Note: the PDK is modified. The flow below ran on IHP SG13G2 with a modified .lib file, in which the cells' delays, pin capacitances and power were randomly rescaled. The results are therefore not those of the original IHP SG13G2. The other PDK files (.lef, .gds, wire RC) are unchanged.

--- src/rtl/disp_scan_pkg.sv ---
// rtl/disp_scan_pkg.sv - shared types and constants for the display scan controller
package disp_scan_pkg;

  typedef enum logic [1:0] {
    ST_OFF  = 2'd0,
    ST_SHOW = 2'd1,
    ST_GAP  = 2'd2
  } scan_state_t;

  localparam int NIBBLE_W       = 4;
  localparam int DEF_NUM_DIGITS = 4;

endpackage

--- src/rtl/scan_dwell_timer.sv ---
// rtl/scan_dwell_timer.sv - loadable down-counter that parks at zero and flags done there
module scan_dwell_timer #(
  parameter int W = 16
) (
  input  logic         clock,
  input  logic         reset,
  input  logic         load,
  input  logic [W-1:0] load_val,
  output logic         done
);

  logic [W-1:0] count;

  always_ff @(posedge clock or posedge reset) begin
    if (reset) begin
      count <= '0;
    end else if (load) begin
      count <= load_val;
    end else if (count != '0) begin
      count <= count - 1'b1;
    end
  end

  assign done = (count == '0);

endmodule

--- src/rtl/display_scan_controller.sv ---
// rtl/display_scan_controller.sv - time-multiplexed digit scanner with one-deep frame buffer
// Build option LEADING_ZERO_BLANK_EN: digits above the top nonzero digit stay dark.
module display_scan_controller
  import disp_scan_pkg::*;
#(
  parameter int NUM_DIGITS = DEF_NUM_DIGITS,
  parameter int DIV_WIDTH  = 16,
  parameter int GAP_CYCLES = 2,
  localparam int IDX_W   = $clog2(NUM_DIGITS),
  localparam int FRAME_W = NIBBLE_W * NUM_DIGITS
) (
  input  logic                  clock,
  input  logic                  reset,
  input  logic                  enable,
  input  logic [DIV_WIDTH-1:0]  div_val,
  input  logic                  frame_valid,
  output logic                  frame_ready,
  input  logic [FRAME_W-1:0]    frame_data,
  output logic [NIBBLE_W-1:0]   nibble_out,
  output logic [NUM_DIGITS-1:0] digit_en,
  output logic [IDX_W-1:0]      digit_idx,
  output logic                  frame_done
);

  localparam int GAP_W = (GAP_CYCLES > 1) ? $clog2(GAP_CYCLES) : 1;
  localparam int TW    = (DIV_WIDTH > GAP_W) ? DIV_WIDTH : GAP_W;
  localparam logic [TW-1:0]    GAP_LOAD = (GAP_CYCLES > 0) ? TW'(GAP_CYCLES - 1) : '0;
  localparam logic [IDX_W-1:0] LAST_IDX = IDX_W'(NUM_DIGITS - 1);

  scan_state_t           state;
  logic [IDX_W-1:0]      idx;
  logic [IDX_W-1:0]      next_idx;
  logic [FRAME_W-1:0]    active;
  logic [FRAME_W-1:0]    pending;
  logic [FRAME_W-1:0]    next_active;
  logic                  pending_full;
  logic                  timer_load;
  logic [TW-1:0]         timer_val;
  logic                  timer_done;
  logic                  last_digit;
  logic                  slot_end;
  logic                  wrap;
  logic                  boundary;
  logic                  xfer;
  logic                  enter_show;
  logic                  enter_gap;
  logic [NUM_DIGITS-1:0] show_onehot;
  logic [NUM_DIGITS-1:0] lit;

  scan_dwell_timer #(.W(TW)) u_timer (
    .clock    (clock),
    .reset    (reset),
    .load     (timer_load),
    .load_val (timer_val),
    .done     (timer_done)
  );

  assign frame_ready = ~pending_full;
  assign xfer        = frame_valid & ~pending_full;
  assign last_digit  = (idx == LAST_IDX);
  // With no gap configured, a slot ends on the final SHOW cycle itself.
  assign slot_end    = (GAP_CYCLES == 0) ? (state == ST_SHOW && timer_done)
                                         : (state == ST_GAP && timer_done);
  assign wrap        = enable & slot_end & last_digit;
  assign boundary    = (state == ST_OFF) | wrap;
  assign enter_show  = enable & ((state == ST_OFF) | slot_end);
  assign enter_gap   = enable & (GAP_CYCLES > 0) & (state == ST_SHOW) & timer_done;
  assign timer_load  = enter_show | enter_gap;
  assign timer_val   = enter_gap ? GAP_LOAD : TW'(div_val);
  assign show_onehot = NUM_DIGITS'(1) << idx;

  always_comb begin
    next_idx = '0;
    if (state != ST_OFF && !last_digit) next_idx = idx + 1'b1;
  end

  // Pending wins at a boundary; a same-cycle offer goes straight to active only when pending is empty.
  always_comb begin
    next_active = active;
    if (boundary) begin
      if (pending_full)     next_active = pending;
      else if (frame_valid) next_active = frame_data;
    end
  end

`ifdef LEADING_ZERO_BLANK_EN
  logic seen;
`endif

  always_comb begin
    lit = '1;
`ifdef LEADING_ZERO_BLANK_EN
    seen = 1'b0;
    for (int i = NUM_DIGITS - 1; i > 0; i--) begin
      seen   = seen | (active[NIBBLE_W*i +: NIBBLE_W] != '0);
      lit[i] = seen;
    end
`endif
  end

  always_ff @(posedge clock or posedge reset) begin
    if (reset) begin
      state        <= ST_OFF;
      idx          <= '0;
      nibble_out   <= '0;
      digit_idx    <= '0;
      digit_en     <= '0;
      frame_done   <= 1'b0;
      active       <= '0;
      pending      <= '0;
      pending_full <= 1'b0;
    end else begin
      // Enables trail the nibble by one clock to line up with the registered segment converter.
      digit_en   <= (state == ST_SHOW) ? (show_onehot & lit) : '0;
      frame_done <= wrap;

      if (boundary) begin
        active       <= next_active;
        pending_full <= 1'b0;
      end else if (xfer) begin
        pending      <= frame_data;
        pending_full <= 1'b1;
      end

      if (!enable) begin
        state <= ST_OFF;
        idx   <= '0;
      end else if (enter_show) begin
        state      <= ST_SHOW;
        idx        <= next_idx;
        digit_idx  <= next_idx;
        nibble_out <= next_active[NIBBLE_W*next_idx +: NIBBLE_W];
      end else if (enter_gap) begin
        state <= ST_GAP;
      end
    end
  end

endmodule

--- config.mk ---
export PLATFORM = ihp-sg13g2
export DESIGN_NAME = display_scan_controller
export DESIGN_NICKNAME = d
export VERILOG_FILES = /design/src/rtl/disp_scan_pkg.sv /design/src/rtl/scan_dwell_timer.sv /design/src/rtl/display_scan_controller.sv
export SDC_FILE = /design/constraint.sdc
export NUM_CORES = 1
export LEC_CHECK = 0
export BUFFER_PORTS_ARGS = -buffer_cell sg13g2_buf_2
export CORE_ASPECT_RATIO = 1.1
export CORE_UTILIZATION = 52
export DETAILED_ROUTE_END_ITERATION = 8
export LIB_FILES = /design/modified/sg13g2_stdcell_typ_1p20V_25C.lib
export MAX_ROUTING_LAYER = Metal4
export PLACE_DENSITY = 0.85
export SYNTH_ARGS = -nofsm -noshare
export SYNTH_HDL_FRONTEND = slang
export SYNTH_SLANG_ARGS = --single-unit
--- constraint.sdc ---
create_clock -name clock -period 1.29 [get_ports clock]
set_input_delay 0 -clock clock [delete_from_list [all_inputs] [get_ports clock]]
set_output_delay 0 -clock clock [all_outputs]
set_load 0.03 [all_outputs]
--- ihp-sg13g2_excerpts/config.mk ---
# From ihp-sg13g2/config.mk (excerpt)
# A value set with ?= is a default, which the design's own settings replace.
export DONT_USE_CELLS += \
sg13g2_lgcp_1 \
sg13g2_sighold \
sg13g2_slgcp_1 \
sg13g2_dfrbp_2
export IO_PLACER_V ?= Metal2
export IO_PLACER_H ?= Metal3
export CORE_MARGIN ?= 17.5
export PLACE_DENSITY ?= 0.65
export MIN_ROUTING_LAYER    ?= Metal2
export MAX_ROUTING_LAYER    ?= Metal5
--- ihp-sg13g2_excerpts/tech.lef ---
# From ihp-sg13g2/lef/sg13g2_tech.lef (excerpt)
LAYER Metal1
  TYPE ROUTING ;
  DIRECTION HORIZONTAL ;
  PITCH 0.42 ;
  WIDTH 0.16 ;
END Metal1
LAYER Metal2
  TYPE ROUTING ;
  DIRECTION VERTICAL ;
  PITCH 0.48 ;
  WIDTH 0.20 ;
END Metal2
LAYER Metal3
  TYPE ROUTING ;
  DIRECTION HORIZONTAL ;
  PITCH 0.42 ;
  WIDTH 0.20 ;
END Metal3
LAYER Metal4
  TYPE ROUTING ;
  DIRECTION VERTICAL ;
  PITCH 0.48 ;
  WIDTH 0.20 ;
END Metal4
LAYER Metal5
  TYPE ROUTING ;
  DIRECTION HORIZONTAL ;
  PITCH 0.42 ;
  WIDTH 0.20 ;
END Metal5
# From ihp-sg13g2/lef/sg13g2_stdcell.lef (excerpt)
SITE CoreSite
  CLASS CORE ;
  SIZE 0.48 BY 3.78 ;
END CoreSite
--- ihp-sg13g2_excerpts/setRC.tcl ---
# From ihp-sg13g2/setRC.tcl (excerpt)
# kohm/um and pF/um, for estimates until the routed wires are extracted.
set_layer_rc -layer Metal2 -resistance 2.53519E-03 -capacitance 1.69121E-04
set_layer_rc -layer Metal3 -resistance 1.54329E-03 -capacitance 1.82832E-04
set_layer_rc -layer Metal4 -resistance 6.31424E-04 -capacitance 1.66454E-04
set_layer_rc -layer Metal5 -resistance 6.84051E-04 -capacitance 8.57431E-05
set_wire_rc -signal -resistance 2.07259E-03 -capacitance 1.73072E-04
set_wire_rc -clock -resistance 2.48603E-03 -capacitance 1.44812E-04
--- ihp-sg13g2_excerpts/modified/cells.lib ---
/* modified .lib (not the original values) */
/* Excerpt of the modified library that the flow read. Cells: for some kinds of gate, the type with
   the most total area after synthesis of run 1. It also covers part of the worst setup path after
   layout of run 1. Delay tables are given for some arcs of that path, cut to the rows and columns
   near its slews and loads. Of an arc's conditions, only those that set its delay on the path are
   kept. Further tables are examples, with their first few index points only. Other cells,
   attributes and tables are omitted. */
/* /design/modified/sg13g2_stdcell_typ_1p20V_25C.lib (modified) */
library (sg13g2_stdcell_typ_1p20V_25C) {
  delay_model : table_lookup;
  capacitive_load_unit (1,pf);
  leakage_power_unit : "1pW";
  time_unit : "1ns";
  voltage_unit : "1V";
  input_threshold_pct_fall : 50;
  input_threshold_pct_rise : 50;
  nom_voltage : 1.2;
  output_threshold_pct_fall : 50;
  output_threshold_pct_rise : 50;
  slew_lower_threshold_pct_fall : 20;
  slew_lower_threshold_pct_rise : 20;
  slew_upper_threshold_pct_fall : 80;
  slew_upper_threshold_pct_rise : 80;
  power_lut_template (POWER_7x7ds1) {
    variable_1 : input_transition_time;
    variable_2 : total_output_net_capacitance;
  }
  lu_table_template (TIMING_DELAY_7x7ds1) {
    variable_1 : input_net_transition;
    variable_2 : total_output_net_capacitance;
  }
  power_lut_template (passive_POWER_7x1ds1) {
    variable_1 : input_transition_time;
  }
  cell (sg13g2_a221oi_1) {
    area : 14.5152;
    cell_leakage_power : 211.527;
    pin (Y) {
      direction : "output";
      function : "!((A1*A2)+(B1*B2)+C1)";
    }
    pin (A1) {
      direction : "input";
      capacitance : 0.00326321;
    }
    pin (A2) {
      direction : "input";
      capacitance : 0.00330272;
    }
    pin (B1) {
      direction : "input";
      capacitance : 0.00321698;
    }
    pin (B2) {
      direction : "input";
      capacitance : 0.00332265;
    }
    pin (C1) {
      direction : "input";
      capacitance : 0.00314149;
    }
  }
  cell (sg13g2_a22oi_1) {
    area : 10.8486;
    pin (Y) {
      direction : "output";
      function : "!((A1*A2)+(B1*B2))";
      timing () {
        related_pin : "A2";
        timing_sense : negative_unate;
        timing_type : combinational;
        when : "(A1 * B1)";
        cell_rise (TIMING_DELAY_7x7ds1) {
          index_1 ("0.0186, 0.0966, 0.174");
          index_2 ("0.001, 0.0234, 0.039");
          values ( \
            "0.064461, 0.201779, 0.295724", \
            "0.0960091, 0.237249, 0.331775", \
            "0.115758, 0.267023, 0.362251" \
          );
        }
      }
    }
    pin (A1) {
      direction : "input";
      capacitance : 0.00341397;
    }
    pin (A2) {
      direction : "input";
      capacitance : 0.00340526;
    }
    pin (B1) {
      direction : "input";
      capacitance : 0.00334166;
    }
    pin (B2) {
      direction : "input";
      capacitance : 0.00331693;
    }
  }
  cell (sg13g2_and2_1) {
    area : 9.072;
    cell_leakage_power : 107.336;
    pin (X) {
      direction : "output";
      function : "(A*B)";
      timing () {
        related_pin : "A";
        timing_sense : positive_unate;
        timing_type : combinational;
        cell_rise (TIMING_DELAY_7x7ds1) {
          index_1 ("0.0186, 0.0966, 0.174");
          index_2 ("0.001, 0.0234, 0.039");
          values ( \
            "0.0470712, 0.0959082, 0.126937", \
            "0.0699259, 0.119454, 0.150429", \
            "0.0849238, 0.135038, 0.166174" \
          );
        }
      }
    }
    pin (A) {
      direction : "input";
      capacitance : 0.00188149;
    }
    pin (B) {
      direction : "input";
      capacitance : 0.00187673;
    }
  }
  cell (sg13g2_buf_1) {
    area : 7.2576;
    cell_leakage_power : 98.1821;
    pin (X) {
      direction : "output";
      function : "A";
    }
    pin (A) {
      direction : "input";
      capacitance : 0.00183335;
    }
  }
  cell (sg13g2_buf_2) {
    area : 9.072;
    pin (X) {
      direction : "output";
      function : "A";
      timing () {
        related_pin : "A";
        timing_sense : positive_unate;
        timing_type : combinational;
        cell_fall (TIMING_DELAY_7x7ds1) {
          index_1 ("0.0186, 0.0966");
          index_2 ("0.001, 0.0468, 0.078");
          values ( \
            "0.0476172, 0.095603, 0.123011", \
            "0.0759164, 0.124916, 0.15239" \
          );
        }
      }
    }
    pin (A) {
      direction : "input";
      capacitance : 0.0021216;
    }
  }
  cell (sg13g2_dfrbpq_1) {
    area : 48.9888;
    cell_leakage_power : 469.675;
    pin (Q) {
      direction : "output";
      function : "IQ";
    }
    pin (CLK) {
      direction : "input";
      capacitance : 0.00210496;
      internal_power () {
        rise_power (passive_POWER_7x1ds1) {
          index_1 ("0.0186, 0.0966, 0.174");
          values ( \
            "0.0101631, 0.00980766, 0.00983195" \
          );
        }
      }
    }
    pin (D) {
      direction : "input";
      capacitance : 0.00107891;
    }
    pin (RESET_B) {
      direction : "input";
      capacitance : 0.00386586;
    }
    ff (IQ,IQN) {
      clear : "RESET_B'";
      clocked_on : "CLK";
      next_state : "D";
    }
  }
  cell (sg13g2_dfrbpq_2) {
    area : 50.8032;
    pin (Q) {
      direction : "output";
      function : "IQ";
      timing () {
        related_pin : "CLK";
        timing_sense : non_unate;
        timing_type : rising_edge;
        cell_fall (TIMING_DELAY_7x7ds1) {
          index_1 ("0.0186, 0.0966");
          index_2 ("0.001, 0.0468");
          values ( \
            "0.110085, 0.151252", \
            "0.134886, 0.176005" \
          );
        }
      }
    }
    pin (CLK) {
      direction : "input";
      capacitance : 0.00211209;
    }
    pin (D) {
      direction : "input";
      capacitance : 0.00108169;
    }
    pin (RESET_B) {
      direction : "input";
      capacitance : 0.00389935;
    }
    ff (IQ,IQN) {
      clear : "RESET_B'";
      clocked_on : "CLK";
      next_state : "D";
    }
  }
  cell (sg13g2_inv_1) {
    area : 5.4432;
    cell_leakage_power : 69.9336;
    pin (Y) {
      direction : "output";
      function : "!(A)";
      timing () {
        related_pin : "A";
        timing_sense : negative_unate;
        timing_type : combinational;
        cell_rise (TIMING_DELAY_7x7ds1) {
          index_1 ("0.0186, 0.0966, 0.174");
          index_2 ("0.001, 0.0234, 0.039");
          values ( \
            "0.0183026, 0.0755582, 0.114042", \
            "0.0354517, 0.113367, 0.153384", \
            "0.0440188, 0.143317, 0.188001" \
          );
        }
      }
    }
    pin (A) {
      direction : "input";
      capacitance : 0.0030395;
    }
  }
  cell (sg13g2_mux2_1) {
    area : 18.144;
    cell_leakage_power : 236.485;
    pin (X) {
      direction : "output";
      function : "(!S*A0)+(S*A1)";
      timing () {
        related_pin : "A0";
        timing_sense : positive_unate;
        timing_type : combinational;
        cell_rise (TIMING_DELAY_7x7ds1) {
          index_1 ("0.0186, 0.0966");
          index_2 ("0.001, 0.0234, 0.039");
          values ( \
            "0.0762072, 0.144328, 0.187146", \
            "0.110464, 0.178905, 0.221816" \
          );
        }
      }
    }
    pin (A0) {
      direction : "input";
      capacitance : 0.00205761;
    }
    pin (A1) {
      direction : "input";
      capacitance : 0.00213461;
    }
    pin (S) {
      direction : "input";
      capacitance : 0.00373723;
    }
  }
  cell (sg13g2_nand2_1) {
    area : 7.2576;
    cell_leakage_power : 69.8712;
    pin (Y) {
      direction : "output";
      function : "!(A*B)";
      internal_power () {
        related_pin : "B";
        rise_power (POWER_7x7ds1) {
          index_1 ("0.0186, 0.0966, 0.174");
          index_2 ("0.001, 0.0234, 0.039");
          values ( \
            "0.00218669, 0.00235208, 0.00232441", \
            "0.00201568, 0.00219948, 0.00220531", \
            "0.0021461, 0.00213035, 0.00217195" \
          );
        }
      }
    }
    pin (A) {
      direction : "input";
      capacitance : 0.00303023;
    }
    pin (B) {
      direction : "input";
      capacitance : 0.00312703;
    }
  }
  cell (sg13g2_nand3_1) {
    area : 9.072;
    pin (Y) {
      direction : "output";
      function : "!(A*B*C)";
      timing () {
        related_pin : "C";
        timing_sense : negative_unate;
        timing_type : combinational;
        cell_fall (TIMING_DELAY_7x7ds1) {
          index_1 ("0.0186, 0.0966, 0.174");
          index_2 ("0.001, 0.0234, 0.039");
          values ( \
            "0.0605802, 0.204064, 0.30257", \
            "0.0878665, 0.237189, 0.336222", \
            "0.105882, 0.265194, 0.365533" \
          );
        }
      }
    }
    pin (A) {
      direction : "input";
      capacitance : 0.00302376;
    }
    pin (B) {
      direction : "input";
      capacitance : 0.00315996;
    }
    pin (C) {
      direction : "input";
      capacitance : 0.00312813;
    }
  }
  cell (sg13g2_nor2_1) {
    area : 7.2576;
    cell_leakage_power : 126.044;
    pin (Y) {
      direction : "output";
      function : "!(A+B)";
    }
    pin (A) {
      direction : "input";
      capacitance : 0.00246295;
    }
    pin (B) {
      direction : "input";
      capacitance : 0.00236444;
    }
  }
  cell (sg13g2_nor4_2) {
    area : 21.7728;
    pin (Y) {
      direction : "output";
      function : "!(A+B+C+D)";
      timing () {
        related_pin : "A";
        timing_sense : negative_unate;
        timing_type : combinational;
        cell_rise (TIMING_DELAY_7x7ds1) {
          index_1 ("0.0186, 0.0966");
          index_2 ("0.001, 0.0468, 0.078");
          values ( \
            "0.0967475, 0.335919, 0.49633", \
            "0.118894, 0.358544, 0.519531" \
          );
        }
      }
    }
    pin (A) {
      direction : "input";
      capacitance : 0.00466469;
    }
    pin (B) {
      direction : "input";
      capacitance : 0.0046309;
    }
    pin (C) {
      direction : "input";
      capacitance : 0.00459437;
    }
    pin (D) {
      direction : "input";
      capacitance : 0.00448252;
    }
  }
  cell (sg13g2_o21ai_1) {
    area : 9.072;
    cell_leakage_power : 136.771;
    pin (Y) {
      direction : "output";
      function : "!((A1+A2)*B1)";
      timing () {
        related_pin : "B1";
        timing_sense : negative_unate;
        timing_type : combinational;
        when : "(!A1 * A2)";
        cell_fall (TIMING_DELAY_7x7ds1) {
          index_1 ("0.0186, 0.0966, 0.174, 0.3294");
          index_2 ("0.001, 0.0234, 0.039");
          values ( \
            "0.0186248, 0.0765068, 0.115708", \
            "0.0313044, 0.100592, 0.140383", \
            "0.0380375, 0.121181, 0.163672", \
            "0.0466519, 0.152931, 0.202688" \
          );
        }
      }
      internal_power () {
        related_pin : "B1";
        rise_power (POWER_7x7ds1) {
          index_1 ("0.0186, 0.0966");
          index_2 ("0.001, 0.0234, 0.039");
          values ( \
            "0.00141543, 0.00184466, 0.00183829", \
            "0.00128725, 0.0016474, 0.00167997" \
          );
        }
      }
    }
    pin (A1) {
      direction : "input";
      capacitance : 0.00269724;
    }
    pin (A2) {
      direction : "input";
      capacitance : 0.00267248;
    }
    pin (B1) {
      direction : "input";
      capacitance : 0.0025677;
    }
  }
  cell (sg13g2_or3_1) {
    area : 12.7008;
    cell_leakage_power : 84.1269;
    pin (X) {
      direction : "output";
      function : "(A+B+C)";
    }
    pin (A) {
      direction : "input";
      capacitance : 0.00241263;
    }
    pin (B) {
      direction : "input";
      capacitance : 0.0023507;
    }
    pin (C) {
      direction : "input";
      capacitance : 0.00223486;
    }
  }
  cell (sg13g2_or3_2) {
    area : 14.5152;
    pin (X) {
      direction : "output";
      function : "(A+B+C)";
      timing () {
        related_pin : "B";
        timing_sense : positive_unate;
        timing_type : combinational;
        cell_fall (TIMING_DELAY_7x7ds1) {
          index_1 ("0.0186, 0.0966");
          index_2 ("0.001, 0.0468, 0.078");
          values ( \
            "0.107086, 0.167109, 0.193921", \
            "0.126027, 0.186267, 0.213406" \
          );
        }
      }
    }
    pin (A) {
      direction : "input";
      capacitance : 0.00240469;
    }
    pin (B) {
      direction : "input";
      capacitance : 0.00234503;
    }
    pin (C) {
      direction : "input";
      capacitance : 0.00222894;
    }
  }
  cell (sg13g2_xnor2_1) {
    area : 14.5152;
    cell_leakage_power : 204.505;
    pin (Y) {
      direction : "output";
      function : "!(A^B)";
      timing () {
        related_pin : "A";
        timing_sense : non_unate;
        timing_type : combinational;
        cell_rise (TIMING_DELAY_7x7ds1) {
          index_1 ("0.0186, 0.0966");
          index_2 ("0.001, 0.0234, 0.039");
          values ( \
            "0.0582038, 0.199464, 0.295691", \
            "0.0876734, 0.233884, 0.330501" \
          );
        }
      }
    }
    pin (A) {
      direction : "input";
      capacitance : 0.00416012;
    }
    pin (B) {
      direction : "input";
      capacitance : 0.00376535;
    }
  }
}
(results with the modified .lib)
# [Cells and area after synthesis of run 1, for the excerpt's cell types]
[synth_cell_usage] lib_cell="dfrbpq_1" n=64 total_area_um2=3135.3
[synth_cell_usage] lib_cell="o21ai_1" n=39 total_area_um2=353.8
[synth_cell_usage] lib_cell="nand2_1" n=38 total_area_um2=275.8
[synth_cell_usage] lib_cell="nor2_1" n=38 total_area_um2=275.8
[synth_cell_usage] lib_cell="mux2_1" n=14 total_area_um2=254.0
[synth_cell_usage] lib_cell="a221oi_1" n=14 total_area_um2=203.2
[synth_cell_usage] lib_cell="a22oi_1" n=15 total_area_um2=162.7
[synth_cell_usage] lib_cell="buf_1" n=21 total_area_um2=152.4
[synth_cell_usage] lib_cell="nand3_1" n=16 total_area_um2=145.2
[synth_cell_usage] lib_cell="xnor2_1" n=9 total_area_um2=130.6
[synth_cell_usage] lib_cell="inv_1" n=23 total_area_um2=125.2
[synth_cell_usage] lib_cell="and2_1" n=11 total_area_um2=99.8
[synth_cell_usage] lib_cell="or3_1" n=5 total_area_um2=63.5
[synth_cell_usage] lib_cell="nor4_2" n=2 total_area_um2=43.5
[synth_cell_usage] lib_cell="buf_2" n=2 total_area_um2=18.1
[synth_cell_usage] lib_cell="or3_2" n=1 total_area_um2=14.5
[synth_cell_usage] lib_cell="types not in the excerpt (18)" n=84 total_area_um2=938.0
[synth_cell_usage] lib_cell="total" n=396 total_area_um2=6391.6

# [Worst setup path after layout of run 1, arc by arc]
# Extracted parasitics: loads include the wires, and delays are computed at the effective capacitance, not at the whole load.
[layout_path_start] path_type="flip-flop to flip-flop" launch_clk_at_ns=0.2291
[layout_path_arcs] lib_cell="dfrbpq_2" pins="CLK->Q" edges="rise->fall" input_wire_delay_ns=0.0000 input_transition_ns=0.0206 fanout=3 load_cap_pF=0.0163 arc_delay_ns=0.1244
[layout_path_arcs] lib_cell="nor4_2" pins="A->Y" edges="fall->rise" input_wire_delay_ns=0.0001 input_transition_ns=0.0250 fanout=1 load_cap_pF=0.0069 arc_delay_ns=0.1296
[layout_path_arcs] lib_cell="nand3_1" pins="C->Y" edges="rise->fall" input_wire_delay_ns=0.0001 input_transition_ns=0.1041 fanout=1 load_cap_pF=0.0058 arc_delay_ns=0.1215
[layout_path_arcs] lib_cell="buf_2" pins="A->X" edges="fall->fall" input_wire_delay_ns=0.0001 input_transition_ns=0.0891 fanout=6 load_cap_pF=0.0266 arc_delay_ns=0.1002
[layout_path_arcs] lib_cell="or3_2" pins="B->X" edges="fall->fall" input_wire_delay_ns=0.0004 input_transition_ns=0.0419 fanout=8 load_cap_pF=0.0354 arc_delay_ns=0.1576
[layout_path_arcs] lib_cell="buf_2" pins="A->X" edges="fall->fall" input_wire_delay_ns=0.0002 input_transition_ns=0.0622 fanout=4 load_cap_pF=0.0246 arc_delay_ns=0.0883
[layout_path_arcs] lib_cell="a221oi_1" pins="B1->Y" edges="fall->rise" input_wire_delay_ns=0.0001 input_transition_ns=0.0391 fanout=1 load_cap_pF=0.0040 arc_delay_ns=0.1354
[layout_path_arcs] lib_cell="o21ai_1" pins="B1->Y" edges="rise->fall" input_wire_delay_ns=0.0000 input_transition_ns=0.1233 fanout=2 load_cap_pF=0.0130 arc_delay_ns=0.0732
[layout_path_arcs] lib_cell="a22oi_1" pins="A2->Y" edges="fall->rise" input_wire_delay_ns=0.0002 input_transition_ns=0.0612 fanout=1 load_cap_pF=0.0060 arc_delay_ns=0.1128
[layout_path_arcs] lib_cell="a21o_1" pins="A2->X" edges="rise->rise" input_wire_delay_ns=0.0001 input_transition_ns=0.0963 fanout=1 load_cap_pF=0.0024 arc_delay_ns=0.1281
[layout_capture] t_arrival_ns=1.4016 required_ns=1.4437 slack_ns=0.0422

(results with the modified .lib)
==> metrics.md, run 1 <==
| Metric | Value |
|---|---|
| Clock Path Buffers | 2 |
| # IOs | between 40 and 50 |
| Via density | 6.32 |
| DP HPWL | 10300 um |
| Post-synth top area share | 49.1% |
| RePlAce Congestion | 0.637 |
| Placed Area | 0.00704 mm^2 |
| FP Rows | 30 |
| P_sw | 1000 uW |
| Pint | 3730 uW |
| Worst Reg-to-Reg Cells | 9 |
| Clock skew | 0.00385 ns |
| Syn Area/Cell | between 15 and 20 um^2 |
| Post-route DRC violation count | 0 |
| Status | finished, violations left |
| Leak Pwr | 0.276 uW |
| Tcrit/Tclk final | 96.7% |
| Crit path max fanout | 8 |
| Post-route ant nets | 0 |
| Multi-input logic area | 0.00293 mm^2 |
| Post-synth cell types | 34 |
| Hold crit path type | input pin to register |
| Synth area leader | dfrbpq_1 |
| Hold depth | 4 |
| Max cap viols | 0 |
| Drt first pass iters | 5 |
| Final Core Density | 69.0% |
| Pwr dens | 575 mW/mm^2 |
| Initial Utilization | 53.6% |
| Via count of the routed design | 3501 |
| Part of the Yosys area used for sequential elements | 49.1% |
| Worst-path clk slew | 0.02 ns |
| Mapped Cells | 396 |
| Fillers | ~550 |
| Total grt overflow | 0 |
| Crit path DAT | 1.40 ns |
| CTS Root Buffer Type | buf_4 |
| Tap Cells | 0 |
| Minimum hold slack | 0.133 ns |
| Die height | between 150 and 200 um |
| Combinational Power Share | 14.7% |
| Primary FF master, synth | dfrbpq_1 |
| Final Hold Viols | 0 |
| TritonCTS clock tree | done |
| Drt total wl | 14000 um |
| Ant. Diodes | 0 |
| Startpoint class of the critical path | register |
| Initial antenna violation count | 0 |
| First-pass GRT wire length | 21900 um |
| Fin nets | 592 |
| Layout Cells excl Fill | 554 |
| Dpl cells | 480 |
| Worst-Skew Late Latency | 0.23 ns |
| Final Max Slew Viols | 0 |
| Area delta synth->final | 28.7% |
| Worst-Margin Slew | 0.240 ns |
| Reg2Reg Setup Slack | approximately 0.042 ns |
| TritonCTS Buffers | 17 |
| Finished Cell Area | just over 0.008 mm^2 |
| Switching Fraction | 21.2% |
| Vias in the first global route | approximately 3400 |
| Fmax | 801 MHz |
| Number of clock sinks | 64 |
| Core area | ~0.012 mm^2 |
| WL per Instance | 25.3 um |
| Total global-route track usage | between 10% and 20% |
| Final min period | 1.25 ns |
| Setup ws final | about 0.042 ns |
| Initial drt markers | around 300 |
| Setup violators final | 0 |
| Req. time, crit path | 1.44 ns |
| Clk pwr share | 21.3% |
| Synth Register Bits | 64 |
| Post-Syn Area | 0.00639 mm^2 |
| Syn_nets | 432 |
| Unrepaired setup endpoints after global routing | yes |
| Share of layout cells above drive strength 1 | between 15 and 20% |
| Failing checks | max-fanout violations |
| Number of buffers added on ports | 47 |
| Die footprint | 0.0213 mm^2 |
| Peak supply drop | ~0.0051 V |
| Setup crit end kind | register |
| Max-fanout violation count | 1 |
| Largest net degree at the start of global routing | 17 |
| Metal2 wire length | 7270 um |
| Worst slack, placed | -0.0727 ns |
| Fraction of power consumed by sequential logic | 64.0% |
| H-tree levels | 4 |
| Metal3 wire len | 5530 um |
| DR WL Metal4 | between 1000 and 1500 um |
| Max-slew headroom | 90.4% |
| Largest cells by area after synthesis | dfrbpq_1 49%, o21ai_1 5.5%, nand2_1 4.3% |
| Synth warnings | 1 |
| Reg area | approximately 0.0031 mm^2 |
| Critical path class | register to register |
| Die X | around 140 um |
## path summary, 6_finish.rpt
check                                             start                           end
setup / recovery           u_timer.count[7]$_DFFE_PP0P_     nibble_out[3]$_DFFE_PP0P_
hold / removal                               div_val[0]  u_timer.count[0]$_DFFE_PP0P_
setup reg to reg           u_timer.count[7]$_DFFE_PP0P_     nibble_out[3]$_DFFE_PP0P_
hold reg to reg                digit_idx[0]$_DFFE_PP0P_      digit_idx[0]$_DFFE_PP0P_
max in group asynchronous                         reset         active[1]$_DFFE_PP0P_
min in group asynchronous                         reset     nibble_out[3]$_DFFE_PP0P_
## routing by layer
metal   global-route usage (%)  share of wire (%)  vias to the layer above
Metal3                    12.9                 39                      176
Metal5                       -                  0                        -
Metal4                   0.616                8.6                        0
Metal2                    23.8                 52                     1574
Metal1                       -                  -                     1751
## worst max-delay path: stages, from the launching register on
cell and delay, ns:
dfrbpq_2 0.12, nor4_2 0.13, nand3_1 0.12, buf_2 0.10, or3_2 0.16, buf_2 0.09
a221oi_1 0.14, o21ai_1 0.07, a22oi_1 0.11, a21o_1 0.13
## power by group through the flow
stage	clock network (uW)	logic, uW	registers (uW)
floorplan	0	393	3000
global placement	0	587	3010
detailed placement	0	617	3020
CTS	1030	669	3010
global route	1110	777	3050
finish	1010	697	3030
## area by class of cell
type,instances,share of cell area (%)
inverter,23,1.52
timing repair buffer,166,19.9
clock buffer,17,4.76
sequential,64,38.2
multi-input combinational,284,35.6
## synth_stat cells (all sizes together) (5+ instances only)
cell type	count
dfrbpq	64
nor2	39
o21ai	39
nand2	38
buf	25
inv	23
nor3	18
nand3	16
a22oi	15
a221oi	14
mux2	14
and2	11
a21oi	10
nor4	10
nor2b	9
xnor2	9
a21o	8
nand2b	7
or2	7
or3	6
xor2	5
## placed cells by master, fill, tap and decap left out, drive strengths merged, types with 5 or more instances in the layout
cell type    count
a21o             8
nand2b           7
nor3            18
xnor2            9
and2            11
mux2            14
nand3           16
dlygate4sd3     34
nand2           38
or3              6
nor2b            9
nor4            10
a221oi          14
buf            149
nor2            39
dfrbpq          64
or2              7
xor2             5
o21ai           39
a22oi           15
inv             23
a21oi           10
## what timing repair did
item,in CTS,in global routing
endpoints found under the setup margin,4,11
setup buffers,8,15
pin swaps,5,24
hold buffers,34,0
gates resized for setup,2,16
hold endpoints to repair,43,0
gates cloned,0,0
## state kept, by name, summed over array words and instances, names as in the netlist
| name | cells |
|---|---|
| digit_en | 4 |
| idx | 2 |
| frame_done | 1 |
| pending_full | 1 |
| nibble_out | 4 |
| pending | 16 |
| u_timer.count | 16 |
| state | 2 |
| active | 16 |
| digit_idx | 2 |
## cells by family after synthesis
family                    share of synthesized area (%)
muxes                                              3.97
buffers and inverters                              5.71
DFF                                                49.1
and+or+nand+nor                                    23.8
xor gates and xnor gates                           3.18
AOI/OAI and AO/OA                                  14.3
## metrics by stage
step,total power [uW],setup TNS (ns)
floorplan,3400,-0.00948
global placement,3600,0
detailed placement,3640,-0.159
CTS,4710,0
global route,4940,-0.151
finish,4730,0
No activity file was read; power rests on OpenSTA's default activity.
==> run 2, diff against run 1 <==
--- a/config.mk
+++ b/config.mk
@@ -6,12 +6,14 @@
 export NUM_CORES = 1
 export LEC_CHECK = 0
 export BUFFER_PORTS_ARGS = -buffer_cell sg13g2_buf_2
+export CELL_PAD_IN_SITES_DETAIL_PLACEMENT = 0
+export CELL_PAD_IN_SITES_GLOBAL_PLACEMENT = 1
 export CORE_ASPECT_RATIO = 1.1
-export CORE_UTILIZATION = 52
+export CORE_UTILIZATION = 42
 export DETAILED_ROUTE_END_ITERATION = 8
 export LIB_FILES = /design/modified/sg13g2_stdcell_typ_1p20V_25C.lib
 export MAX_ROUTING_LAYER = Metal4
-export PLACE_DENSITY = 0.85
+export PLACE_DENSITY = 0.86
 export SYNTH_ARGS = -nofsm -noshare
 export SYNTH_HDL_FRONTEND = slang
 export SYNTH_SLANG_ARGS = --single-unit
(results with the modified .lib)
==> run 2 against run 1 <==
The flow still finishes with violations (max-fanout violations). Hold slack worse by 0.051 ns. Count of clock-buffer cells in the layout stayed put. Setup slack worse by 0.016 ns. Non-clock buffer count is 11 lower. First-iteration DRC count is 12% lower. Largest cell class unchanged. Largest power group unchanged.
==> metrics.md, run 2 (synthesis gave the netlist of run 1 again) <==
| Metric | Value |
|---|---|
| Status | finished, violations left |
| Failing checks | max-fanout violations |
| Crit path max fanout | 8 |
| Metal2 wire length | just over 7000 um |
| Die footprint | 0.0251 mm^2 |
| Ant. Diodes | 0 |
| Initial antenna violation count | 0 |
| FP Rows | 33 |
| Fin nets | between 500 and 600 |
| Fillers | a little over 800 |
| Initial drt markers | 272 |
| Drt total wl | 13600 um |
| Final Max Slew Viols | 0 |
| RePlAce Congestion | just over 0.6 |
| Total grt overflow | 0 |
| Req. time, crit path | 1.45 ns |
| Metal3 wire len | around 5600 um |
| Vias in the first global route | 3496 |
| Top flop regs | active x16, pending x16, u_timer.count x16 |
| TritonCTS Buffers | 17 |
| Slowest CP cell | a221oi_1 |
| Number of buffers added on ports | 47 |
| Placed Area | a little over 0.007 mm^2 |
| Layout Cells excl Fill | 543 |
| Worst-Margin Slew | 0.282 ns |
| CP Cell Sequence | nor4_2 > nand3_1 > buf_4 > nor3_2 > buf_4 > o21ai_1 > a221oi_1 > a22oi_1 > a21o_1 |
| Drt first pass iters | 4 |
| Commonest non-fill, non-tap cell in the layout | dfrbpq_1 |
| Max cap viols | 0 |
| Setup crit end kind | register |
| Initial Utilization | between 40% and 50% |
| WL per Instance | 25.0 um |
| Delay-heaviest family, CP | compound AO/OA/AOI/OAI gates |
| DP HPWL | 10300 um |
| CTS Root Buffer Type | buf_4 |
| Total negative slack | 0 ns |
| Minimum hold slack | 0.0815 ns |
| Number of buffers and inverters on the critical path | 2 |
| Clock skew | 0.00408 ns |
| Fmax | ~790 MHz |
| Final Hold Viols | 0 |
| Via density | 6.20 |
| Worst-path clk slew | 0.02 ns |
| Hold crit path type | input pin to register |
| Commonest non-fill, non-tap cells in the layout | 63 x dfrbpq_1, 62 x buf_1, 58 x buf_2 |
| Via count of the routed design | 3369 |
| Crit path DAT | 1.42 ns |
| Tcrit/Tclk final | 97.9% |
| H-tree levels | 4 |
| Most used cell, CP | buf_4 |
| Finished Cell Area | between 0.008 and 0.009 mm^2 |
| Final min period | 1.26 ns |
| Peak supply drop | 0.0114 V |
| Share of layout cells above drive strength 1 | 16.8% |
| # IOs | 48 |
| Largest net degree at the start of global routing | 17 |
| Dpl cells | 482 |
| Max-slew headroom | 88.8% |
| Startpoint class of the critical path | register |
| First-pass GRT wire length | 22100 um |
| Worst-Skew Late Latency | 0.23 ns |
| TritonCTS clock tree | done |
| Unrepaired setup endpoints after global routing | yes |
| Setup violators final | 0 |
| Pwr dens | 580 mW/mm^2 |
| Clock Path Buffers | 2 |
| DR WL Metal4 | around 700 um |
| Die X | around 150 um |
| Max-fanout violation count | 1 |
| Core area | ~0.015 mm^2 |
| Number of clock sinks | 64 |
| Area delta synth->final | 26.9% |
| Tap Cells | 0 |
| Critical path class | register to register |
| Post-route ant nets | 0 |
| Die height | approximately 160 um |
| Total global-route track usage | 10.9% |
| Final Core Density | 55.5% |
| Critical Path Max Stage Delay | 0.18 ns |
| Leak Pwr | 0.428 uW |
| Post-route DRC violation count | 0 |
run 2: metrics by stage:
stage | setup WS, ns | total power, uW
after CTS | 0.00270 | 4720
after detailed placement | -0.0163 | 3630
after global placement | 0.0252 | 3610
after floorplan | -0.00948 | 3400
after global routing | -0.0663 | 4940
final | 0.0266 | 4700
run 2: per-layer routing:
layer | track usage [%] | up-vias | part of all wire (%)
Metal3 | 11.1 | 122 | 41
Metal1 | - | 1727 | -
Metal2 | 20.9 | 1520 | 53
Metal4 | 0.508 | 0 | 5.0
Metal5 | - | - | 0
run 2: layout make-up:
| cell class | count | area, um^2 | area share (%) |
|---|---|---|---|
| clock buffers | 17 | 392 | 4.83 |
| inverters | 23 | 125 | 1.54 |
| multi-input cells | 284 | 2910 | 35.9 |
| flip-flops and latches | 64 | 3140 | 38.7 |
| repair buffers | 155 | 1540 | 19.0 |
run 2: worst paths after layout:
kind / slack [ns] / endpoint / start / cells after the start
max: 0.03 / nibble_out[3]$_DFFE_PP0P_ / u_timer.count[0]$_DFFE_PP0P_ / 9
min: 0.08 / active[9]$_DFFE_PP0P_ / frame_valid / 5
max reg2reg: 0.03 / nibble_out[3]$_DFFE_PP0P_ / u_timer.count[0]$_DFFE_PP0P_ / 9
min reg2reg: 0.19 / digit_idx[0]$_DFFE_PP0P_ / digit_idx[0]$_DFFE_PP0P_ / 2
max in group asynchronous: 0.57 / pending_full$_DFFE_PP0P_ / reset / 6
min in group asynchronous: 0.28 / nibble_out[2]$_DFFE_PP0P_ / reset / 3
run 2: repair_timing:
| item | 4_1_cts | 5_1_grt |
|---|---|---|
| hold buffers | 33 | 0 |
| gates cloned | 0 | 0 |
| pin swaps | 0 | 17 |
| resized for setup | 1 | 8 |
| endpoints found under the hold margin | 46 | 0 |
| setup buffers | 1 | 10 |
| endpoints found under the setup margin | 2 | 22 |
run 2: report_power, final:
group | switching [uW] | total [uW] | internal [uW]
logic | 377 | 666 | 288
clock network | 465 | 1020 | 554
registers | 149 | 3020 | 2870
total | 992 | 4700 | 3710
run 2: worst register-to-register path: cells and delay by family (launching register included):
kind / cells / stage delay [ns]
buf+inv: 2 / 0.20
simple gates: 3 / 0.41
compound gates: 4 / 0.48
flops: 1 / 0.12
